`config.mk`:
```
export PLATFORM = asap7
export DESIGN_NAME = hack_pc_sequencer
export DESIGN_NICKNAME = d
export VERILOG_FILES = /design/src/rtl/hack_ctrl_pkg.sv /design/src/rtl/hack_jump_eval.sv /design/src/rtl/hack_pc_sequencer.sv
export SDC_FILE = /design/constraint.sdc
export NUM_CORES = 1
export LEC_CHECK = 0
export BUFFER_PORTS_ARGS = -buffer_cell BUFx2_ASAP7_75t_R
export CAP_MARGIN = 15
export CELL_PAD_IN_SITES_DETAIL_PLACEMENT = 1
export CELL_PAD_IN_SITES_GLOBAL_PLACEMENT = 2
export CORE_MARGIN = 2.5
export CORE_UTILIZATION = 31
export CORNER = BC
export DETAILED_ROUTE_END_ITERATION = 10
export PLACE_DENSITY = 0.9
export SYNTH_ARGS = -nofsm -noshare
export SYNTH_HDL_FRONTEND = slang
export SYNTH_SLANG_ARGS = --single-unit
```
`constraint.sdc`:
```
# times in ps, capacitances in fF
create_clock -name clk -period 221 [get_ports clk]
set_input_delay 66.3 -clock clk [delete_from_list [all_inputs] [get_ports clk]]
set_output_delay 66.3 -clock clk [all_outputs]
set_load 2 [all_outputs]
```
`src/rtl/hack_ctrl_pkg.sv`:
```
// rtl/hack_ctrl_pkg.sv - shared state encoding and Hack instruction field indices.
package hack_ctrl_pkg;

`ifdef HACK_SELF_LOOP_HALT_EN
  typedef enum logic [2:0] {IDLE, FETCH, EXEC, UPDATE, FAULT, HALT} state_t;
`else
  typedef enum logic [2:0] {IDLE, FETCH, EXEC, UPDATE, FAULT} state_t;
`endif

  localparam int J_LT  = 2;
  localparam int J_EQ  = 1;
  localparam int J_GT  = 0;
  localparam int C_BIT = 15;

endpackage

```
`src/rtl/hack_jump_eval.sv`:
```
// rtl/hack_jump_eval.sv - combinational Hack jump-condition decode against ALU flags.
module hack_jump_eval
  import hack_ctrl_pkg::*;
(
  input  logic [15:0] instr,
  input  logic        zr,
  input  logic        ng,
  output logic        jump_taken
);

  assign jump_taken = instr[C_BIT] &
                      ((instr[J_LT] & ng) |
                       (instr[J_EQ] & zr) |
                       (instr[J_GT] & ~ng & ~zr));

endmodule

```
`src/rtl/hack_pc_sequencer.sv`:
```
// rtl/hack_pc_sequencer.sv - fetch/execute PC sequencer; HACK_SELF_LOOP_HALT_EN adds self-loop halt.
module hack_pc_sequencer
  import hack_ctrl_pkg::*;
#(
  parameter int FETCH_TIMEOUT = 15,
  parameter int CNT_W         = 16
) (
  input  logic             clk,
  input  logic             reset,
  input  logic             run,
  input  logic [15:0]      pc,
  output logic             imem_req,
  input  logic             imem_ack,
  input  logic [15:0]      imem_data,
  output logic [15:0]      instr,
  output logic             instr_valid,
  input  logic             exec_done,
  input  logic             alu_zr,
  input  logic             alu_ng,
  input  logic [15:0]      jmp_target,
  output logic             pc_inc,
  output logic             pc_load,
  output logic             fault,
  output logic             halted,
  output logic [CNT_W-1:0] retire_cnt
);

  localparam logic [7:0] TO_LAST = 8'(FETCH_TIMEOUT - 1);

  state_t     state, state_nxt;
  logic [7:0] to_cnt;
  logic       jump_q;
  logic       jump_taken;
  logic       self_loop;
  logic       retire_now;

  hack_jump_eval u_jump_eval (
    .instr      (instr),
    .zr         (alu_zr),
    .ng         (alu_ng),
    .jump_taken (jump_taken)
  );

`ifdef HACK_SELF_LOOP_HALT_EN
  assign self_loop = jump_taken & (jmp_target == pc);
  assign halted    = (state == HALT);
`else
  logic unused_inputs;
  assign unused_inputs = ^{pc, jmp_target};
  assign self_loop     = 1'b0;
  assign halted        = 1'b0;
`endif

  always_ff @(posedge clk) begin
    if (reset) begin
      state      <= IDLE;
      instr      <= '0;
      to_cnt     <= '0;
      jump_q     <= 1'b0;
      retire_cnt <= '0;
    end else begin
      state <= state_nxt;
      if (state == FETCH) begin
        if (imem_ack) begin
          instr  <= imem_data;
          to_cnt <= '0;
        end else begin
          to_cnt <= to_cnt + 8'd1;
        end
      end
      if (state == EXEC && exec_done) jump_q <= jump_taken;
      if (retire_now) retire_cnt <= retire_cnt + 1'b1;
    end
  end

  // A halting self-loop retires on entry to HALT since it never passes through UPDATE.
  always_comb begin
    state_nxt  = state;
    retire_now = 1'b0;
    case (state)
      IDLE:   if (run) state_nxt = FETCH;
      FETCH: begin
        if (imem_ack)               state_nxt = EXEC;
        else if (to_cnt == TO_LAST) state_nxt = FAULT;
      end
      EXEC: begin
        if (exec_done) begin
`ifdef HACK_SELF_LOOP_HALT_EN
          if (self_loop) begin
            state_nxt  = HALT;
            retire_now = 1'b1;
          end else begin
            state_nxt = UPDATE;
          end
`else
          state_nxt = self_loop ? FAULT : UPDATE;
`endif
        end
      end
      UPDATE: begin
        retire_now = 1'b1;
        state_nxt  = run ? FETCH : IDLE;
      end
      FAULT:  state_nxt = FAULT;
`ifdef HACK_SELF_LOOP_HALT_EN
      HALT:   state_nxt = HALT;
`endif
      default: state_nxt = IDLE;
    endcase
  end

  assign imem_req    = (state == FETCH);
  assign instr_valid = (state == EXEC);
  assign pc_load     = (state == UPDATE) &  jump_q;
  assign pc_inc      = (state == UPDATE) & ~jump_q;
  assign fault       = (state == FAULT);

endmodule

```
Word level (Yosys, flattened, before mapping):

Index checks and enable logic that the tools add are counted.

* bits in registers: 44
* input port bits: 55
* output and inout bits: 38
* logic and storage cells: 39

* add/subtract/negate cells: 2
* equal/unequal tests: 8
* mux-type cells: 8
* bitwise operators: 12
* reductions and logical operators: 4

Operators with widths (number)
* $add A16 B1 Y16 const B: 1
* $pmux W3 S5: 1
* $mux W3: 4
* $add A8 B1 Y8 const B: 1
* $eq A8 B4 Y1 const B: 1
* $mux W8: 1
* $and A1 B1 Y1: 7
* $eq A3 B2 Y1 const B: 2
* $eq A3 B1 Y1 const B: 1
* $eq A3 B3 Y1 const B: 1
* $logic_not A3 Y1: 1
* $ne A3 B1 Y1 const B: 1
* $not A1 Y1: 3
* $reduce_and A3 Y1: 1
* $mux W1: 2
* $ne A2 B1 Y1 const B: 1
* $ne A2 B2 Y1 const B: 1
* $or A1 B1 Y1: 2
* $reduce_and A2 Y1: 1
* $logic_and A1 B1 Y1: 1

Depth between registers and ports, before layout:

Gate-level depths: netlist (run 1).

* depth after elaboration: 5
* gate-level depth with buffers: 7
* gate-level depth less buffers: 5

Modules after synthesis:

A second synthesis (run 1) with hierarchy kept.

* cell total of the unflattened synthesis: 256
* area, all modules: 31.945 um2

By module, submodules not included
* hack_pc_sequencer: times used 1, cells each 252, area an instance 31.478 um2, sequential area each 12.830 um2
* hack_jump_eval: times used 1, cells each 4, area an instance 0.467 um2, sequential area each 0.000 um2

Least setup slack after synthesis (run 1):

OpenSTA, ideal clock, no wires.

* path type: input -> register
* from: input imem_ack
* to: register instr[0]
* setup time: 15.2 ps
* data arrival time: 171.2 ps
* data required time: 205.8 ps
* setup slack: 34.6 ps
* stages: 6
* buffers on the path: 2
* path through: INVx1 OR3x1 BUFx3 BUFx4f NAND2x1 OA211x2

* cells in the longest elaborated chain, start to end: 1

Ends and longest elaborated chain
* start: declaration: line hack_pc_sequencer.sv:13 `input logic imem_ack,`
* $reduce_and A2 Y1 (no line)
* end signal: assignment: line hack_pc_sequencer.sv:65 `instr <= imem_data;`
* end: declaration: line hack_pc_sequencer.sv:15 `output logic [15:0] instr,`

Every way passes these cells.
A chain may end at the register's enable or synchronous reset.

Worst setup path after layout (run 1):

* from: register state[0]
* to: output imem_req

* cells in the longest elaborated chain, start to end: 1

Ends and longest elaborated chain
* start: declaration: line hack_pc_sequencer.sv:30 `state_t state, state_nxt;`
* start signal: assignment: line hack_pc_sequencer.sv:62 `state <= state_nxt;`
* $eq A3 B1 Y1: line hack_pc_sequencer.sv:112 `assign imem_req = (state == FETCH);`
* end: declaration: line hack_pc_sequencer.sv:12 `output logic imem_req,`

Every way passes these cells.

==> flow_summary.ini, run 1 <==
[floorplanning]
dieArea_um2 = 232
io_pins = 93
dieWidth_um = 15.2
row_count = 37
core_area_um2 = 101
start_util = 0.320
chipHeight_um = 15.2

[critical_path]
crit_type = flip-flop to output port
cp-start-kind = flip-flop
slowest_stage = DFFHQNx2
crit_chain = OR3x1 > INVx2 > BUFx2
required_ps = 155
arrival_ps = 155
endpoint_kind = output port
cpPeakStageDelay_ps = 57
crit_fanout = 5

[routing]
wl_um = 762
avgRoutedWirePerCell_um = 1.91
drc = 0
postRouteAntennaNets = 0
vias = 2424
drt_iter0_markers = 44
firstDrtPassIters = 4
vias_per_cell = 6.09

[timing]
hold_viol = 0
worst_pin_slew_ps = 57.7
finalMaxSlewViolations = 0
setup_viol_count_final = 2
rsz0062_at_grt = true
slew_headroom = 0.820
min_period_over_period = 1.00
finClkSkew_ps = 4.63
post-route-min-period_ps = 222
fmax_mhz = 4510
whs_ps = 36.8
worst_slack_ps = -0.737

[logic_synthesis]
ys_seq_area_frac = 0.396
synth_top_area_frac = 0.396
ys_seq_elements = 44
postSynth.asyncResetShare = 0
ys_top_cells_by_area = DFFHQNx1, NAND2x1, OA211x2
synth.distinct_cells = 34
yosysTopAreaCell = DFFHQNx1
synthCells = 255
yosysWarnings = 1
syn-num-nets = 310
syn-cell-area_um2 = 32.4
synth-main-ff-cell = DFFHQNx1
synth_area_per_cell_um2 = 0.127

[global_route]
grt_max_degree = 26
grt_pass1_vias = 2437
grt_overflow = 0
gr-usage-all-layers = 0.0396
grt_pass1_wl_um = 1190

[clock_network]
insertion_delay_ps = 42
cts.hold.buffers_added = 0
cts-root-buf = BUFx2
numCtsBuffers = 5
cts.sinks = 44
clockBufferDepth = 2
clk_pin_slew_worst_paths_ps = 34
htreeDepth = 2
cts_tree = built

[pwr]
netSwitchingPower_mw = 0.254
p_seq_frac = 0.483
p_sw_frac = 0.332
p_int_mw = 0.512
ir_worst_vdd_mv = 4.99
powerDensity_nw_per_um2 = 19200
p_clk_frac = 0.204
power.leakage_nw = 24.0
p_comb_frac = 0.313
power.total_mw = 0.766

[cells_and_area]
fin_util = 0.393
n_antenna_cell = 0
final_cell_mix = BUFx2, DFFHQNx1, INVx1
final_common_cell = BUFx2
final_area_um2 = 39.8
syn2layout_area_growth_pct = 22.8
nets = 378
drive_above_1_share = 0.410

[placed_design]
gp_congestion = 0.506
io_buffer_count = 59
dp_hpwl_um = 608
dpl-instance-area_um2 = 38.3
post-place-ws_ps = 27.3

[outcome]
violations = negative setup slack
status = finished with violations

[job]
drv_cap = 0

[worst_hold_path]
hold_path.class = input pin to flip-flop
routing by layer:
metal | vias up | track usage | wire length, um
M7 | - | 0 | 0
M6 | 0 | 0 | 0
M1 | 1006 | - | -
M3 | 120 | 0.0725 | 332
M5 | 0 | 0.0122 | 34
M2 | 1270 | 0.0705 | 258
M4 | 28 | 0.0411 | 136
registers in the layout, summed over array words and instances (netlist names):
| register | cells |
|---|---|
| retire_cnt | 16 |
| jump_q | 1 |
| state | 3 |
| instr | 16 |
| to_cnt | 8 |
worst max-delay path, delay by kind of cell (launching register included):
family        cells  cell delay (ps)
flops             1               57
simple gates      1               31
buf+inv           2               25
cells in the mapped netlist, types with 4 or more instances:
cell type / count
BUFx3: 5
OA21x2: 5
BUFx2: 8
NOR2x1: 6
OR5x1: 5
OA211x2: 18
AND4x1: 5
OR3x1: 17
OR4x1: 11
AOI21x1: 4
AO21x1: 9
INVx1: 42
AND3x1: 11
DFFHQNx1: 44
NAND2x1: 26
AND2x2: 4
OAI21x1: 6
path summary, 6_finish.rpt:
check / startpoint / slack (ps) / cells past startpoint / end
worst max register to register: state[1] / 9 / 7 / retire_cnt[7]
worst min-delay path: reset / 37 / 2 / to_cnt[1]
worst max-delay path: state[0] / -0.7 / 3 / imem_req
worst min register to register: to_cnt[3] / 47 / 1 / to_cnt[3]
timing repair:
action / CTS / global route
setup endpoints to repair: 5 / 5
setup buffers: 6 / 2
pin swaps: 3 / 1
gates resized for setup: 6 / 1
metrics by stage:
stage	instances	TNS (ps)
after detailed placement	382	0
after floorplan	255	0
after global placement	382	0
after global routing	398	-27.1
final	398	-0.786
after CTS	396	-1.89
power by group through the flow:
stage,clock network [mW],registers (mW),logic [mW]
floorplan,0,0.377,0.166
global route,0.168,0.372,0.253
detailed placement,0,0.382,0.219
global placement,0,0.382,0.217
CTS,0.158,0.370,0.236
finish,0.156,0.370,0.240
cells by family (layout without fill, tap and decap cells):
family                    count (synthesis)  after routing  synth area share
and+or+nand+nor                          96             96             0.283
AOI/OAI and AO/OA                        52             52             0.203
other                                     1              1           0.00135
DFF                                      44             44             0.396
xor gates and xnor gates                  3              3            0.0148
buffers and inverters                    59            128             0.102
final cells by class:
cell class,instances,area (um^2)
clock buffer,6,0.481
timing repair buffer,77,5.92
tap,74,2.16
tie,1,0.0437
inverter,43,1.91
multi-input combinational,151,16.3
sequential,44,12.8
clock inverter,2,0.175
fill,661,61.6
Note: power is estimated with default switching activity, not from simulation.
==> run 2: changes to the inputs <==
==> constraint.sdc (replaced) <==
# times in ps, capacitances in fF
create_clock -name clk -period 221 [get_ports clk]
set_input_delay 0 -clock clk [delete_from_list [all_inputs] [get_ports clk]]
set_output_delay 0 -clock clk [all_outputs]
set_load 2 [all_outputs]
==> flow_summary.ini, run 2 (synthesis results as in run 1) <==
[outcome]
status = complete, no violations

[pwr]
powerDensity_nw_per_um2 = 18000
ir_worst_vdd_mv = 5.31
power.leakage_nw = 25.4

[placed_design]
dpl-instance-area_um2 = 38.0
dp_hpwl_um = 595
io_buffer_count = 59
gp_congestion = 0.506

[timing]
finalSetupTns_ps = 0
rsz0062_at_grt = false
slew_headroom = 0.768
min_period_over_period = 0.877
finalMaxSlewViolations = 0
fmax_mhz = 5160
hold_viol = 0
setup_viol_count_final = 0
worst_pin_slew_ps = 74.1
finClkSkew_ps = 4.70
post-route-min-period_ps = 194

[cells_and_area]
drive_above_1_share = 0.476
final_cell_mix = BUFx2, DFFHQNx1, INVx1
n_antenna_cell = 0
final_common_cell = BUFx2
reg.largest.list = instr (16), retire_cnt (16), to_cnt (8)
nets = 426
final_area_um2 = 43.0
seq_area_um2 = 12.8
fill_cells = 675
multi_input_area_um2 = 16.2
syn2layout_area_growth_pct = 32.6

[critical_path]
reg2reg_slack_ps = 32
arrival_ps = 194
reg2reg_depth = 4
endpoint_kind = output port
cp-start-kind = flip-flop
crit_type = flip-flop to output port
crit_fanout = 7
rr_startpoint = state[2]
reg2reg_to = retire_cnt[7]
required_ps = 221

[floorplanning]
start_util = 0.320
row_count = 37
dieArea_um2 = 232
chipHeight_um = 15.2
io_pins = 93
core_area_um2 = 101
dieWidth_um = 15.2

[routing]
drc = 0
postRouteAntennaNets = 0
wl_um = 874
firstDrtPassIters = 3
vias = 2678
drt_iter0_markers = 38
avgRoutedWirePerCell_um = 1.96
vias_per_cell = 6.00

[worst_hold_path]
hp-start = alu_zr
hold_end = jump_q
min_delay_path_depth = 5
hold_path.class = input pin to flip-flop

[clock_network]
numCtsBuffers = 5
post-cts-setup-buffers = 0
cts.sinks = 44
cts-root-buf = BUFx2
clk_pin_slew_worst_paths_ps = 35
htreeDepth = 2
cts.hold.buffers_added = 60
insertion_delay_ps = 43
clockBufferDepth = 2
ctsResizeCount = 0
cts_tree = built

[global_route]
grt_max_degree = 34
grt_pass1_wl_um = 1360
gr-usage-all-layers = 0.0452
grt_overflow = 0
grt_pass1_vias = 2712

[job]
drv_cap = 0
-- run 2: cell types whose count changed in the layout (fill, tap and decap cells not counted), sizes merged --
cell	delta
INV	+1
BUF	+47
-- run 2: area by class of cell --
class                           instances  share of cell area
Inverter                               43              0.0441
Timing Repair Buffer                  125               0.214
Multi-Input combinational cell        151               0.378
Sequential cell                        44               0.298
Tap cell                               74              0.0502
Tie cell                                1             0.00102
Clock buffer                            5             0.00847
Clock inverter                          3             0.00644
-- run 2: power breakdown --
group / switching, mW / internal (mW) / leakage [nW]
Clock: 0.114 / 0.0423 / 0.429
Sequential: 0.0237 / 0.346 / 7.23
Combinational: 0.127 / 0.123 / 17.7
Total: 0.265 / 0.510 / 25.4
-- run 2: routing by layer --
layer / vias up / routed length, um / part of all wire / GRT usage
M1: 1102 / - / - / -
M2: 1436 / 301 / 0.34 / 0.0807
M3: 110 / 421 / 0.48 / 0.0926
M4: 30 / 117 / 0.13 / 0.0360
M5: 0 / 33 / 0.038 / 0.0113
M6: 0 / 0 / 0 / 0
M7: - / 0 / 0 / 0
-- run 2: metrics by stage --
step	hold slack, ps	total power [mW]	util	worst slack (ps)	std cells
2_1_floorplan	8.77	0.543	-	50.3	255
3_3_place_gp	18.2	0.591	0.375	36.0	378
3_5_place_dp	18.7	0.593	0.375	33.6	378
4_1_cts	0.435	0.775	0.424	26.0	446
5_1_grt	1.64	0.802	0.424	18.3	446
6_report	1.53	0.776	0.424	27.3	446
-- run 2: worst max-delay path by stage --
stage	startpoint	end	slack, ps	depth (start not counted)
2_1_floorplan	to_cnt[1]	to_cnt[6]	50	4
3_3_place_gp	state[2]	retire_cnt[6]	36	4
3_5_place_dp	state[2]	retire_cnt[6]	34	4
4_1_cts	state[2]	imem_req	26	4
5_1_grt	state[2]	imem_req	18	4
6_report	state[1]	imem_req	27	5
-- run 2: critical path, cell delays in order, from the launching register on --
cell      delay [ps]
DFFHQNx1          52
BUFx3             21
INVx1             13
OR3x1             29
INVx2             15
BUFx2             19
==> run 3: changes to the inputs <==
--- a/config.mk
+++ b/config.mk
@@ -10,10 +10,11 @@
 export CELL_PAD_IN_SITES_DETAIL_PLACEMENT = 1
 export CELL_PAD_IN_SITES_GLOBAL_PLACEMENT = 2
 export CORE_MARGIN = 2.5
-export CORE_UTILIZATION = 31
+export CORE_UTILIZATION = 32
 export CORNER = BC
+export CTS_BUF_LIST = BUFx8_ASAP7_75t_R
 export DETAILED_ROUTE_END_ITERATION = 10
-export PLACE_DENSITY = 0.9
+export PLACE_DENSITY = 0.92
 export SYNTH_ARGS = -nofsm -noshare
 export SYNTH_HDL_FRONTEND = slang
 export SYNTH_SLANG_ARGS = --single-unit
==> flow_summary.ini, run 3 (synthesis results as in run 1) <==
[clock_network]
clk_pin_slew_worst_paths_ps = 15
htreeDepth = 2
cts.sinks = 44
ctsResizeCount = 0
insertion_delay_ps = 37
numCtsBuffers = 5
clockBufferDepth = 2
cts-root-buf = BUFx8
cts_tree = built

[outcome]
status = complete, no violations

[cells_and_area]
reg.largest.list = instr (16), retire_cnt (16), to_cnt (8)
n_antenna_cell = 0
final_cell_mix = BUFx2, DFFHQNx1, INVx1
fill_cells = 660
fin_util = 0.431
final_common_cell = BUFx2
drive_above_1_share = 0.443
syn2layout_area_growth_pct = 29.0
nets = 405

[timing]
slew_headroom = 0.782
worst_slack_ps = 36.5
fmax_mhz = 5420
hold_viol = 0
setup_viol_count_final = 0
min_period_over_period = 0.835
whs_ps = 0.0437
finalMaxSlewViolations = 0
finalSetupTns_ps = 0
finClkSkew_ps = 2.51
rsz0062_at_grt = false
post-route-min-period_ps = 184
worst_pin_slew_ps = 69.7

[pwr]
netSwitchingPower_mw = 0.248
p_comb_frac = 0.280
p_int_mw = 0.561
p_clk_frac = 0.263
powerDensity_nw_per_um2 = 19300
p_sw_frac = 0.306
p_seq_frac = 0.457
power.leakage_nw = 24.7
ir_worst_vdd_mv = 4.82

[floorplanning]
io_pins = 93
row_count = 36
core_area_um2 = 97.1
start_util = 0.334
chipHeight_um = 15.1
dieArea_um2 = 227
dieWidth_um = 15.1

[global_route]
grt_overflow = 0
grt_pass1_vias = 2639
gr-usage-all-layers = 0.0419
grt_pass1_wl_um = 1250
grt_max_degree = 36

[worst_hold_path]
hold_path.class = input pin to flip-flop
hp-start = reset
min_delay_path_depth = 4
hold_end = to_cnt[1]

[routing]
drt_iter0_markers = 38
postRouteAntennaNets = 0
wl_um = 786
vias_per_cell = 6.05
vias = 2554
avgRoutedWirePerCell_um = 1.86
firstDrtPassIters = 4
drc = 0

[critical_path]
required_ps = 221
reg2reg_slack_ps = 41
reg2reg_to = retire_cnt[6]
crit_type = flip-flop to output port
arrival_ps = 184
crit_fanout = 8
reg2reg_depth = 4
rr_startpoint = state[2]
cp-start-kind = flip-flop
endpoint_kind = output port

[job]
drv_cap = 0

[placed_design]
post-place-ws_ps = 36.1
io_buffer_count = 59
gp_congestion = 0.504
dp_hpwl_um = 591
==> run 3: layout make-up <==
cell class	count	area [um^2]	area share
Tap cell	72	2.10	0.0502
Multi-Input combinational cell	151	16.2	0.388
Sequential cell	44	12.8	0.307
Timing Repair Buffer	104	7.73	0.185
Clock buffer	5	0.875	0.0209
Tie cell	1	0.0437	0.00104
Inverter	43	1.90	0.0453
Clock inverter	2	0.146	0.00348
==> run 3: worst max-delay path by stage <==
stage / from / to / slack (ps) / depth (start not counted)
global placement: state[2] / retire_cnt[6] / 37 / 4
global route: state[2] / imem_req / 30 / 4
finish: state[2] / imem_req / 37 / 4
CTS: state[2] / imem_req / 36 / 4
floorplan: to_cnt[1] / to_cnt[6] / 50 / 4
detailed placement: state[2] / retire_cnt[6] / 36 / 4
==> run 3: power groups by stage <==
stage	Clock [mW]	Combinational, mW	Sequential [mW]
floorplan	0	0.166	0.377
global placement	0	0.211	0.380
detailed placement	0	0.213	0.380
CTS	0.215	0.229	0.370
global route	0.222	0.240	0.371
finish	0.213	0.227	0.370
==> run 3: critical path: stages, from the launching register on <==
cell,delay (ps)
DFFHQNx1,49
INVx1,28
OR3x1,33
INVx2,17
BUFx2,19
==> run 3: per-layer routing <==
layer,global-route usage,wire length [um]
M4,0.0297,94
M6,0,0
M2,0.0770,281
M3,0.0823,370
M5,0.0160,39
M7,0,0
==> run 3: timing repair <==
action | in CTS | in global routing
hold buffers | 39 | 0
endpoints found under the hold margin | 23 | 0
setup buffers | 0 | 0
setup endpoints to repair | 0 | 0
==> run 3: per-stage QoR <==
step                power, mW  area, um^2  cells
floorplan               0.543        32.4    255
global placement        0.591        38.0    376
detailed placement      0.593        38.0    376
CTS                     0.815        41.9    422
global route            0.833        41.9    422
finish                  0.809        41.9    422
